### src/rtl/deser_queue_if.sv
// -----------------------------------------------------------------------------
// deser_queue_if
//   Bus bundle for the deser_queue receiver/queue block.
//   master : the bit source / queue consumer (drives strobes and serial data)
//   slave  : the deser_queue block itself
//
//   data_in        serial bit, sampled on a write_in rising edge
//   write_in       bit strobe
//   enqueue_in     commit held word strobe
//   dequeue_in     pop queue head strobe
//   status_out     receiver accepting bits
//   data_out       queue head (0 when empty)
//   count_out      queue occupancy, 0..DEPTH
//   full_out       queue full
//   empty_out      queue empty
//   overflow_out   one-cycle pulse: commit refused because the queue is full
//   underflow_out  one-cycle pulse: pop requested on an empty queue
//   parity_err_out one-cycle pulse: frame parity mismatch
// -----------------------------------------------------------------------------
interface deser_queue_if #(
    parameter int WIDTH = 8,
    parameter int DEPTH = 8
);
    localparam int CW = $clog2(DEPTH) + 1;

    logic             data_in;
    logic             write_in;
    logic             enqueue_in;
    logic             dequeue_in;
    logic             status_out;
    logic [WIDTH-1:0] data_out;
    logic [CW-1:0]    count_out;
    logic             full_out;
    logic             empty_out;
    logic             overflow_out;
    logic             underflow_out;
    logic             parity_err_out;

    modport master (
        output data_in, write_in, enqueue_in, dequeue_in,
        input  status_out, data_out, count_out, full_out, empty_out,
        input  overflow_out, underflow_out, parity_err_out
    );

    modport slave (
        input  data_in, write_in, enqueue_in, dequeue_in,
        output status_out, data_out, count_out, full_out, empty_out,
        output overflow_out, underflow_out, parity_err_out
    );
endinterface

### src/rtl/deser_queue.sv
// -----------------------------------------------------------------------------
// deser_queue
//   Serial-to-parallel receiver feeding a DEPTH-entry circular word queue.
//   Bits arrive one per write_in rising edge and are assembled into a WIDTH-bit
//   word. A complete word is held (status_out low) until it is committed into
//   the queue, either by an enqueue_in rising edge or, with AUTO_ENQ=1, on the
//   first cycle in HOLD where the queue has room. The queue head is presented
//   show-ahead on data_out and popped by a dequeue_in rising edge.
//
//   Parameters
//     WIDTH     data bits per word (>= 2)
//     DEPTH     queue entries (power of 2, >= 2)
//     MSB_FIRST 0: first received bit lands in bit 0; 1: in bit WIDTH-1
//     AUTO_ENQ  1: commit completed words without waiting for enqueue_in
//
//   Ports
//     clock_1MHz  system clock, all state changes on the rising edge
//     rst         asynchronous active-low reset
//     bus         deser_queue_if.slave (strobes, serial data, queue outputs)
//
//   Build option
//     DESER_PARITY_EN  when defined, each frame carries one trailing even
//                      parity bit; a mismatch drops the word and pulses
//                      parity_err_out. Undefined: parity_err_out is tied low.
// -----------------------------------------------------------------------------
module deser_queue #(
    parameter int WIDTH     = 8,
    parameter int DEPTH     = 8,
    parameter int MSB_FIRST = 0,
    parameter int AUTO_ENQ  = 0
) (
    input logic         clock_1MHz,
    input logic         rst,
    deser_queue_if.slave bus
);
    localparam int PW = $clog2(DEPTH);
    localparam int CW = PW + 1;
`ifdef DESER_PARITY_EN
    localparam int FRAME = WIDTH + 1;
`else
    localparam int FRAME = WIDTH;
`endif
    localparam int BW = $clog2(FRAME + 1);

    typedef enum logic {
        RECV = 1'b0,
        HOLD = 1'b1
    } state_t;

    state_t                     state;
    logic                       status;
    logic                       write_q;
    logic                       enq_q;
    logic                       deq_q;
    logic [BW-1:0]              bit_cnt;
    logic [WIDTH-1:0]           shreg;
    logic [DEPTH-1:0][WIDTH-1:0] mem;
    logic [PW-1:0]              rd_ptr;
    logic [PW-1:0]              wr_ptr;
    logic [CW-1:0]              count;
    logic                       overflow;
    logic                       underflow;
    logic                       parity_err;

    logic                       wr_edge;
    logic                       enq_edge;
    logic                       deq_edge;
    logic                       full;
    logic                       empty;
    logic                       pop;
    logic                       push;
    logic                       commit_req;
    logic                       last_bit;
    logic [WIDTH-1:0]           shifted;

    // Strobes act once per rising edge, however long the level is held.
    assign wr_edge  = bus.write_in   & ~write_q;
    assign enq_edge = bus.enqueue_in & ~enq_q;
    assign deq_edge = bus.dequeue_in & ~deq_q;

    assign full  = (count == CW'(DEPTH));
    assign empty = (count == '0);

    // LSB-first shifts right so the first bit walks down to bit 0 after
    // WIDTH shifts; MSB-first shifts left so it ends up in bit WIDTH-1.
    assign shifted = (MSB_FIRST != 0) ? {shreg[WIDTH-2:0], bus.data_in}
                                      : {bus.data_in, shreg[WIDTH-1:1]};

    assign last_bit = (bit_cnt == BW'(FRAME - 1));

    // A pop in the same cycle frees a slot, so a commit into a full queue is
    // still allowed when it coincides with a successful dequeue.
    assign pop        = deq_edge & ~empty;
    assign commit_req = (state == HOLD) & ((AUTO_ENQ != 0) ? 1'b1 : enq_edge);
    assign push       = commit_req & (~full | pop);

`ifdef DESER_PARITY_EN
    logic parity_ok;
    // Even parity across the data word plus the trailing parity bit.
    assign parity_ok = ~(^shreg ^ bus.data_in);
`endif

    always_ff @(posedge clock_1MHz or negedge rst) begin
        if (!rst) begin
            state      <= RECV;
            status     <= 1'b1;
            write_q    <= 1'b0;
            enq_q      <= 1'b0;
            deq_q      <= 1'b0;
            bit_cnt    <= '0;
            shreg      <= '0;
            rd_ptr     <= '0;
            wr_ptr     <= '0;
            count      <= '0;
            overflow   <= 1'b0;
            underflow  <= 1'b0;
            parity_err <= 1'b0;
        end else begin
            write_q    <= bus.write_in;
            enq_q      <= bus.enqueue_in;
            deq_q      <= bus.dequeue_in;
            parity_err <= 1'b0;
            // Overflow only exists in manual mode: auto-commit simply waits.
            overflow   <= (AUTO_ENQ == 0) && (state == HOLD) && enq_edge
                          && full && !pop;
            underflow  <= deq_edge & empty;

            case (state)
                RECV: begin
                    if (wr_edge) begin
                        if (last_bit) begin
`ifdef DESER_PARITY_EN
                            // Parity bit is checked, never shifted in.
                            if (parity_ok) begin
                                bit_cnt <= bit_cnt + BW'(1);
                                state   <= HOLD;
                                status  <= 1'b0;
                            end else begin
                                bit_cnt    <= '0;
                                parity_err <= 1'b1;
                            end
`else
                            shreg   <= shifted;
                            bit_cnt <= bit_cnt + BW'(1);
                            state   <= HOLD;
                            status  <= 1'b0;
`endif
                        end else begin
                            shreg   <= shifted;
                            bit_cnt <= bit_cnt + BW'(1);
                        end
                    end
                end
                HOLD: begin
                    if (push) begin
                        bit_cnt <= '0;
                        state   <= RECV;
                        status  <= 1'b1;
                    end
                end
                default: begin
                    state  <= RECV;
                    status <= 1'b1;
                end
            endcase

            // Pointers wrap naturally because DEPTH is a power of two.
            if (push) wr_ptr <= wr_ptr + PW'(1);
            if (pop)  rd_ptr <= rd_ptr + PW'(1);
            if (push && !pop)      count <= count + CW'(1);
            else if (pop && !push) count <= count - CW'(1);
        end
    end

    // Storage needs no reset: an entry is only visible once count covers it.
    always_ff @(posedge clock_1MHz) begin
        if (push) mem[wr_ptr] <= shreg;
    end

    assign bus.status_out     = status;
    assign bus.data_out       = empty ? '0 : mem[rd_ptr];
    assign bus.count_out      = count;
    assign bus.full_out       = full;
    assign bus.empty_out      = empty;
    assign bus.overflow_out   = overflow;
    assign bus.underflow_out  = underflow;
`ifdef DESER_PARITY_EN
    assign bus.parity_err_out = parity_err;
`else
    assign bus.parity_err_out = 1'b0;
`endif

endmodule

### src/flat_wrapper.sv
// flat-port wrapper written by rule: the top's interface ports become plain ports
module deser_queue_flat 
#(
    parameter int WIDTH     = 8,
    parameter int DEPTH     = 8,
    parameter int MSB_FIRST = 0,
    parameter int AUTO_ENQ  = 0
)
  (clock_1MHz, rst, bus_data_in, bus_write_in, bus_enqueue_in, bus_dequeue_in, bus_status_out, bus_data_out, bus_count_out, bus_full_out, bus_empty_out, bus_overflow_out, bus_underflow_out, bus_parity_err_out);
  deser_queue_if #(.WIDTH(WIDTH), .DEPTH(DEPTH)) bus_i ();
  input logic clock_1MHz;
  input logic rst;
  input wire logic [$bits(bus_i.data_in)-1:0] bus_data_in;
  input wire logic [$bits(bus_i.write_in)-1:0] bus_write_in;
  input wire logic [$bits(bus_i.enqueue_in)-1:0] bus_enqueue_in;
  input wire logic [$bits(bus_i.dequeue_in)-1:0] bus_dequeue_in;
  output wire logic [$bits(bus_i.status_out)-1:0] bus_status_out;
  output wire logic [$bits(bus_i.data_out)-1:0] bus_data_out;
  output wire logic [$bits(bus_i.count_out)-1:0] bus_count_out;
  output wire logic [$bits(bus_i.full_out)-1:0] bus_full_out;
  output wire logic [$bits(bus_i.empty_out)-1:0] bus_empty_out;
  output wire logic [$bits(bus_i.overflow_out)-1:0] bus_overflow_out;
  output wire logic [$bits(bus_i.underflow_out)-1:0] bus_underflow_out;
  output wire logic [$bits(bus_i.parity_err_out)-1:0] bus_parity_err_out;
  assign bus_i.data_in = bus_data_in;
  assign bus_i.write_in = bus_write_in;
  assign bus_i.enqueue_in = bus_enqueue_in;
  assign bus_i.dequeue_in = bus_dequeue_in;
  assign bus_status_out = bus_i.status_out;
  assign bus_data_out = bus_i.data_out;
  assign bus_count_out = bus_i.count_out;
  assign bus_full_out = bus_i.full_out;
  assign bus_empty_out = bus_i.empty_out;
  assign bus_overflow_out = bus_i.overflow_out;
  assign bus_underflow_out = bus_i.underflow_out;
  assign bus_parity_err_out = bus_i.parity_err_out;
  deser_queue #(.WIDTH(WIDTH), .DEPTH(DEPTH), .MSB_FIRST(MSB_FIRST), .AUTO_ENQ(AUTO_ENQ)) u_core (.clock_1MHz(clock_1MHz), .rst(rst), .bus(bus_i));
endmodule
### config.mk
export PLATFORM = ihp-sg13g2
export DESIGN_NAME = deser_queue_flat
export DESIGN_NICKNAME = d
export VERILOG_FILES = /design/src/rtl/deser_queue_if.sv /design/src/rtl/deser_queue.sv /design/src/flat_wrapper.sv
export SDC_FILE = /design/constraint.sdc
export NUM_CORES = 1
export LEC_CHECK = 0
export ABC_CLOCK_PERIOD_IN_PS = 2800
export BUFFER_PORTS_ARGS = -buffer_cell sg13g2_buf_2
export CAP_MARGIN = 15
export CORE_UTILIZATION = 30
export CTS_CLUSTER_DIAMETER = 80
export DETAILED_ROUTE_END_ITERATION = 8
export HOLD_SLACK_MARGIN = 0.12
export PLACE_DENSITY = 0.44
export SYNTH_ARGS = -nofsm -noshare
export SYNTH_HDL_FRONTEND = slang
export SYNTH_SLANG_ARGS = --single-unit
### constraint.sdc
create_clock -name clock_1MHz -period 2.8 [get_ports clock_1MHz]
set_input_delay 0 -clock clock_1MHz [delete_from_list [all_inputs] [get_ports clock_1MHz]]
set_output_delay 0 -clock clock_1MHz [all_outputs]
set_load 0.1 [all_outputs]
==> results of run 1 <==
## state kept, by name, indices dropped and copies added, names as in the netlist, 3 cells and up
signal / flops
u_core.wr_ptr: 3
u_core.bit_cnt: 4
u_core.shreg: 8
u_core.rd_ptr: 3
u_core.bus.count_out: 4
u_core.mem: 64
## path summary, 6_finish.rpt
path | depth (start not counted) | end | startpoint | slack [ns]
hold reg to reg | 1 | u_core.rd_ptr[2] | u_core.rd_ptr[2] | 0.31
setup / recovery | 5 | bus_data_out[7] | u_core.rd_ptr[0] | 1.06
setup reg to reg | 4 | u_core.mem[52] | u_core.state | 1.18
max in group asynchronous | 4 | u_core.shreg[2] | rst | 1.89
min in group asynchronous | 2 | u_core.bus.count_out[2] | rst | 0.33
hold / removal | 2 | u_core.deq_q | bus_dequeue_in | 0.18
## power by group through the flow
| stage | sequential, mW | clock [mW] | combinational [mW] |
|---|---|---|---|
| after global placement | 2.51 | 0 | 1.17 |
| final | 2.48 | 1.26 | 1.15 |
| after global routing | 2.52 | 1.34 | 1.24 |
| after CTS | 2.49 | 1.29 | 1.17 |
| after detailed placement | 2.51 | 0 | 1.16 |
| after floorplan | 2.47 | 0 | 0.930 |
## timing repair
| item | 4_1_cts | 5_1_grt |
|---|---|---|
| hold buffers | 5 | 0 |
| endpoints found under the setup margin | 0 | 0 |
| endpoints found under the hold margin | 18 | 0 |
| setup buffers | 0 | 0 |
## cells by family (layout without fill, tap and decap cells)
| logic type | Yosys count | count (layout) | synth area share (%) |
|---|---|---|---|
| DFF | 93 | 93 | 58.2 |
| AOI/OAI and AO/OA | 23 | 23 | 2.89 |
| buffers and inverters | 33 | 81 | 3.31 |
| muxes | 89 | 89 | 24.7 |
| xor gates and xnor gates | 7 | 7 | 1.30 |
| other | 2 | 65 | 0.185 |
| and+or+nand+nor | 75 | 75 | 9.43 |
## worst max-delay path, stage by stage, from the launching register on
cell      delay, ns
dfrbpq_1       0.35
buf_1          0.42
mux4_1         0.29
nand2_1        0.07
a21oi_1        0.08
buf_2          0.24
## cell usage in the layout (no fill, tap or decap), types with 4 or more instances in the layout
| master | n |
|---|---|
| buf_2 | 22 |
| nor2_1 | 8 |
| tiehi | 64 |
| mux2_1 | 73 |
| inv_1 | 11 |
| xnor2_1 | 5 |
| dlygate4sd3_1 | 5 |
| nand2_1 | 13 |
| nor2b_1 | 4 |
| a21oi_1 | 13 |
| mux4_1 | 16 |
| nand3_1 | 12 |
| buf_16 | 16 |
| and2_1 | 4 |
| buf_1 | 25 |
| nand2b_1 | 12 |
| dfrbpq_1 | 93 |
| a22oi_1 | 4 |
| nand4_1 | 5 |
## area by class of cell
cell class / count / area (um2) / share of cell area (%)
Clock buffer: 17 / 749 / 8.05
Sequential cell: 93 / 4560 / 48.9
Timing Repair Buffer: 52 / 463 / 4.97
Clock inverter: 3 / 16.3 / 0.175
Inverter: 9 / 50.8 / 0.546
Multi-Input combinational cell: 194 / 3000 / 32.2
Tie cell: 65 / 472 / 5.07
## routing by layer
| metal | global-route usage (%) | vias to the layer above |
|---|---|---|
| Metal5 | 0 | - |
| Metal4 | 0 | 0 |
| Metal3 | 8.41 | 9 |
| Metal2 | 10.9 | 1145 |
| Metal1 | - | 1401 |
==> results.tsv, run 1 <==
metric	value	unit
status	finished with violations	
violations	fanout limit	
slew_viol_final	0	
htreeDepth	4	
die_x	197	um
power.share.clock	25.8	%
switching_share	24.2	%
power.internal	3.71	mW
synth.avg_cell_area	24.3	um2
grtUsageTotal	4.77	%
pin_count	24	
first_pass_iters	4	
yosys-top-cells-count	93 x dfrbpq_1, 73 x mux2_1, 16 x mux4_1	
clockBufferDepth	2	
hold_viol	0	
yosys_warnings	1	
io_buffers	22	
grt_max_degree	17	
p_switching	1.19	mW
final.period_utilization	62.2	%
comb_power_share	23.5	%
startpoint_type	flip-flop	
rsz0062_at_grt	no	
drt_iter0_markers	67	
route.vias.total	2555	
min_period	1.74	ns
synth.most_common_cell	dfrbpq_1	
yosysSeqAreaShare	58.2	%
slew_headroom	67.2	%
power_leakage	1070	nW
dr.max_layer_used	Metal4	
path_class	reg -> out	
post_drt_via_cell_ratio	5.90	
drc	0	
setup_viol	0	
hp-class	in -> reg	
gr-total-overflow	0	
wl_metal2	6560	um
post-place-cells	408	
power_frac_seq	50.7	%
wl_per_cell	29.7	um
stdcell_count	433	
cp_max_fo	8	
die_area	38600	um2
n_tap_cell	0	
initial_core_util	30.6	%
cp-end-kind	output port	
num-fill-cells	1581	
fin_nets	438	
cp.arrival	1.74	ns
finalPower	4.90	mW
rows	42	
postLayoutCellArea	9310	um2
yosys-top-cells-area	dfrbpq_1 58%, mux2_1 17%, mux4_1 7.8%, a21oi_1 1.5%, nand2b_1 1.4%	
synth_top_area_cell	dfrbpq_1	
wl_metal3	6220	um
drv_fanout	1	
cts_buffers	17	
drive_gt1_share	10.6	%
ys_seq_elements	93	
clock.fmax	574	MHz
tightestPinTransition	0.823	ns
clockRootBuffer	buf_8	
post_cts_resized	0	
diodes	0	
peakVddDrop	2.16	mV
synth_area	7830	um2
route.metal4.wl	98	um
antenna_found_initial	0	
grt_pass1_vias	2911	
synth_top_area_share	58.2	%
place.gp.congestion	0.483	
synth_top_flop_cell	dfrbpq_1	
layout_setup_ws	1.06	ns
netlist_instances	322	
drt-total-wl	12900	um
clk_latency	0.29	ns
post-dp-hpwl	9130	um
ant_nets	0	
core_area	25600	um2
synth_cell_types	34	
grt_pass1_wl	20300	um
place_ws	1.12	ns
die_y	197	um
drv_cap	0	
worst_hold_slack	0.175	ns
final_util	36.4	%
clkSlewWorstSetupHoldPaths	0.03	ns
clock-sinks	93	
skew	0.00375	ns
dpl-instance-area	8460	um2
cts_tree	built	
finalSetupTns	0	ns
p_per_area	526	nW/um2
worstPathRequired	2.80	ns
area_growth	18.9	%
No activity file was read; power rests on OpenSTA's default activity.
==> run 2: changes to the inputs <==
--- a/config.mk
+++ b/config.mk
@@ -5,7 +5,7 @@
 export SDC_FILE = /design/constraint.sdc
 export NUM_CORES = 1
 export LEC_CHECK = 0
-export ABC_CLOCK_PERIOD_IN_PS = 2800
+export ABC_CLOCK_PERIOD_IN_PS = 1800
 export BUFFER_PORTS_ARGS = -buffer_cell sg13g2_buf_2
 export CAP_MARGIN = 15
 export CORE_UTILIZATION = 30
==> constraint.sdc (replaced) <==
create_clock -name clock_1MHz -period 1.8 [get_ports clock_1MHz]
set_input_delay 0 -clock clock_1MHz [delete_from_list [all_inputs] [get_ports clock_1MHz]]
set_output_delay 0 -clock clock_1MHz [all_outputs]
set_load 0.1 [all_outputs]
==> run 2 against run 1 <==
Effect of this change: non-clock buffer count increased by 7; largest cell class unchanged; sequential share of layout area decreased by 0.37 points; highest routed layer unchanged; critical path type is now reg -> reg; combinational power increased by 57%; via count increased by 1.6%; first-iteration DRC count increased by 7.5%; clock power increased by 56%; worst setup slack got worse by 0.86 ns; global-route usage increased by 0.053 points; register-to-register slack got worse by 0.98 ns; the flow still finishes with violations (fanout limit); count of clock-buffer cells in the layout unchanged.
==> results.tsv, run 2 (synthesis gave the netlist of run 1 again) <==
metric	value	unit
status	finished with violations	
violations	fanout limit	
post_drt_via_cell_ratio	5.90	
wl_metal3	6170	um
reg2reg_depth	4	
path_delay_family	simple AND/OR/NAND/NOR gates	
post_cts_resized	0	
clock.fmax	624	MHz
final_util	36.6	%
drt-total-wl	13000	um
power_leakage	1070	nW
drv_fanout	1	
hp-class	in -> reg	
initial_core_util	30.6	%
drv_cap	0	
finalSetupTns	0	ns
grt_pass1_vias	2902	
htreeDepth	4	
area_growth	19.8	%
skew	0.00351	ns
wl_metal2	6710	um
worstPathRequired	1.97	ns
die_area	38600	um2
die_y	197	um
drt_iter0_markers	72	
p_per_area	816	nW/um2
pin_count	24	
rsz0062_at_grt	no	
slew_headroom	68.7	%
worst_hold_slack	0.169	ns
reg_top3	u_core.mem (64), u_core.shreg (8)	
cp_max_fo	8	
clk_latency	0.30	ns
regArea	4560	um2
cp-end-kind	flip-flop	
clkSlewWorstSetupHoldPaths	0.03	ns
setup_viol	0	
diodes	0	
hold_path_depth	2	
n_tap_cell	0	
grt_max_degree	17	
antenna_found_initial	0	
finalPower	7.65	mW
grt_pass1_wl	20400	um
critPathBufInv	1	
cts_buffers	17	
cp_slowest_cell	nand4_1	
route.metal4.wl	144	um
cts_tree	built	
clockBufferDepth	2	
wl_per_cell	29.6	um
layout_common_cells	93 x dfrbpq_1, 73 x mux2_1, 64 x tiehi, 29 x buf_1, 24 x buf_2	
min_period	1.60	ns
drive_gt1_share	11.1	%
largest_reg_flops	64	
peakVddDrop	10.3	mV
crit_chain	inv_1 > nor3_2 > nand4_1 > mux2_1	
num-fill-cells	1563	
cpPeakStageDelay	0.71	ns
path_class	reg -> reg	
route.vias.total	2595	
drc	0	
multi_input_area	3000	um2
post-dp-hpwl	9490	um
tightestPinTransition	0.784	ns
clockRootBuffer	buf_8	
slew_viol_final	0	
grtUsageTotal	4.83	%
startpoint_type	flip-flop	
io_buffers	22	
die_x	197	um
first_pass_iters	4	
final.period_utilization	89.0	%
regMostFlops	u_core.mem	
ant_nets	0	
core_area	25600	um2
crit_cells	4	
layout_commonest_cell	dfrbpq_1	
hold_viol	0	
clock-sinks	93	
place.gp.congestion	0.489	
rows	42	
cp.arrival	1.78	ns
fin_nets	445	
gr-total-overflow	0	
## run 2: cell types whose count changed in the layout (fill, tap and decap cells not counted)
cell	previous run	this run
buf_1	25	29
buf_2	22	24
buf_8	1	2
## run 2: area by class of cell
type,count,share of cell area [%]
tie cells,65,5.03
clock buffers,17,7.99
inverters,9,0.542
multi-input cells,194,32.0
flip-flops and latches,93,48.6
clock inverters,3,0.174
repair buffers,59,5.69
## run 2: worst paths after layout
path | start | to | slack, ns
min in group asynchronous | rst | u_core.rd_ptr[1] | 0.29
max | u_core.state | u_core.mem[50] | 0.20
max reg2reg | u_core.state | u_core.mem[50] | 0.20
max in group asynchronous | rst | u_core.bit_cnt[3] | 1.07
min reg2reg | u_core.bus.status_out | u_core.bus.status_out | 0.30
min | bus_dequeue_in | u_core.deq_q | 0.17
## run 2: metrics by stage
stage                     worst slack (ns)  std cells  instance area, um2
after global placement               0.227        412                8510
after CTS                            0.117        437                9360
after global routing                0.0283        440                9380
after floorplan                     0.0290        385                8290
after detailed placement             0.179        412                8510
final                                0.197        440                9380
## run 2: what timing repair did
action	4_1_cts	5_1_grt
hold endpoints to repair	21	0
endpoints found under the setup margin	0	6
setup buffers	0	3
hold buffers	5	0
## run 2: routing by layer
layer,global-route usage (%),part of all wire [%],vias up
Metal1,-,-,1416
Metal2,11.1,52,1152
Metal3,8.45,47,27
Metal4,0,1.1,0
Metal5,0,0,-
## run 2: worst reg2reg max path, stage by stage (launching register included)
cell and delay (ns):
dfrbpq_1 0.22, inv_1 0.07, nor3_2 0.22, nand4_1 0.71, mux2_1 0.27
## run 2: power breakdown
group          switching (mW)  internal (mW)
logic                   0.921          0.893
registers               0.320           3.56
clock network           0.625           1.33
total                    1.87           5.79
==> run 3: changes to the inputs <==
--- a/config.mk
+++ b/config.mk
@@ -13,6 +13,7 @@
 export DETAILED_ROUTE_END_ITERATION = 8
 export HOLD_SLACK_MARGIN = 0.12
 export PLACE_DENSITY = 0.44
+export REMOVE_ABC_BUFFERS = 1
 export SYNTH_ARGS = -nofsm -noshare
 export SYNTH_HDL_FRONTEND = slang
 export SYNTH_SLANG_ARGS = --single-unit
==> run 3 against run 2 <==
Effect of this change: the run still ends with fanout limit unresolved; sequential power decreased by 1%; clock skew decreased by 0.00064 ns; count of clock-buffer cells in the layout unchanged; core utilization increased by 0.057 points; via count increased by 1.7%; maximum frequency increased by 1.5%; global-route usage about the same; register-to-register slack improved by 0.02 ns; critical path type unchanged.
==> results.tsv, run 3 (synthesis gave the netlist of run 1 again) <==
metric	value	unit
status	finished with violations	
violations	fanout limit	
initial_core_util	30.6	%
clockBufferDepth	2	
wl_metal2	6900	um
post-dp-hpwl	9240	um
wl_per_cell	30.0	um
post_drt_via_cell_ratio	5.98	
antenna_found_initial	0	
worstPathRequired	1.97	ns
skew	0.00287	ns
core_area	25600	um2
drt_iter0_markers	110	
place.gp.congestion	0.460	
cts_buffers	17	
clockRootBuffer	buf_8	
rsz0062_at_grt	no	
power_leakage	1070	nW
htreeDepth	4	
place_ws	0.155	ns
area_growth	19.9	%
clock-sinks	93	
pin_count	24	
path_class	reg -> reg	
drv_fanout	1	
route.metal4.wl	89	um
diodes	0	
slew_viol_final	0	
fin_nets	446	
grt_max_degree	17	
cp_max_fo	8	
slew_headroom	67.0	%
num-fill-cells	1584	
die_x	197	um
hp-class	in -> reg	
dpl-instance-area	8520	um2
setup_viol	0	
tightestPinTransition	0.826	ns
first_pass_iters	4	
io_buffers	22	
die_y	197	um
final.period_utilization	87.8	%
grt_pass1_wl	20300	um
drc	0	
hold_viol	0	
stdcell_count	441	
route.vias.total	2639	
min_period	1.58	ns
layout_common_cells	93 x dfrbpq_1, 73 x mux2_1, 64 x tiehi, 27 x buf_1, 25 x buf_2	
reg_top3	u_core.mem (64), u_core.shreg (8)	
clk_latency	0.29	ns
drv_cap	0	
gr-total-overflow	0	
p_per_area	815	nW/um2
grt_pass1_vias	2882	
n_tap_cell	0	
cpPeakStageDelay	0.72	ns
layout_setup_ws	0.220	ns
final_util	36.7	%
startpoint_type	flip-flop	
grtUsageTotal	4.85	%
rows	42	
crit_chain	inv_1 > nor3_2 > nand4_1 > mux2_1	
clkSlewWorstSetupHoldPaths	0.03	ns
layout_commonest_cell	dfrbpq_1	
die_area	38600	um2
wl_metal3	6250	um
peakVddDrop	7.25	mV
cp.arrival	1.75	ns
finalSetupTns	0	ns
regMostFlops	u_core.mem	
clock.fmax	633	MHz
ant_nets	0	
drt-total-wl	13200	um
cts_tree	built	
postLayoutCellArea	9390	um2
post-place-cells	414	
cp-end-kind	flip-flop	
largest_reg_flops	64	
cp_slowest_cell	nand4_1	
drive_gt1_share	11.8	%
[run 3: power by group]
group / switching [mW] / total [mW] / internal (mW)
combinational: 0.946 / 1.84 / 0.894
sequential: 0.284 / 3.84 / 3.56
clock: 0.638 / 1.97 / 1.33
[run 3: final timing paths]
kind                                        from                 endpoint  slack (ns)  cells after the start
max                                 u_core.state           u_core.mem[55]        0.22                      4
min                               bus_dequeue_in             u_core.deq_q        0.18                      2
max reg2reg                         u_core.state           u_core.mem[55]        0.22                      4
min reg2reg                u_core.bus.status_out    u_core.bus.status_out        0.31                      2
max in group asynchronous                    rst          u_core.shreg[0]        1.00                      4
min in group asynchronous                    rst  u_core.bus.overflow_out        0.25                      2
[run 3: layer usage]
metal | share of wire [%] | GRT usage, % | vias up
Metal1 | - | - | 1415
Metal2 | 52 | 11.3 | 1203
Metal3 | 47 | 8.39 | 21
Metal4 | 0.67 | 0 | 0
Metal5 | 0 | 0 | -
[run 3: final cells by class]
class | instances | area, um2 | share of cell area, %
clock buffer | 17 | 749 | 7.98
clock inverter | 3 | 16.3 | 0.174
inverter | 9 | 50.8 | 0.541
multi-input combinational | 194 | 3000 | 31.9
sequential | 93 | 4560 | 48.5
tie | 65 | 472 | 5.02
timing repair buffer | 60 | 548 | 5.83
[run 3: stage by stage]
| stage | hold slack [ns] | power [mW] |
|---|---|---|
| after floorplan | 0.0322 | 5.25 |
| after global placement | 0.0991 | 5.72 |
| after global routing | 0.149 | 7.97 |
| final | 0.176 | 7.66 |
| after detailed placement | 0.101 | 5.73 |
| after CTS | 0.157 | 7.73 |
[run 3: critical path, delay by kind of cell, from the launching register on]
family	cells	cell delay, ns
AND/OR/NAND/NOR	2	0.90
multiplexers	1	0.27
buffers and inverters	1	0.07
flip-flops	1	0.22
[run 3: timing repair]
item	in CTS	in global routing
endpoints found under the setup margin	0	4
setup buffers	0	2
hold endpoints to repair	18	0
gates resized for setup	0	0
hold buffers	5	0
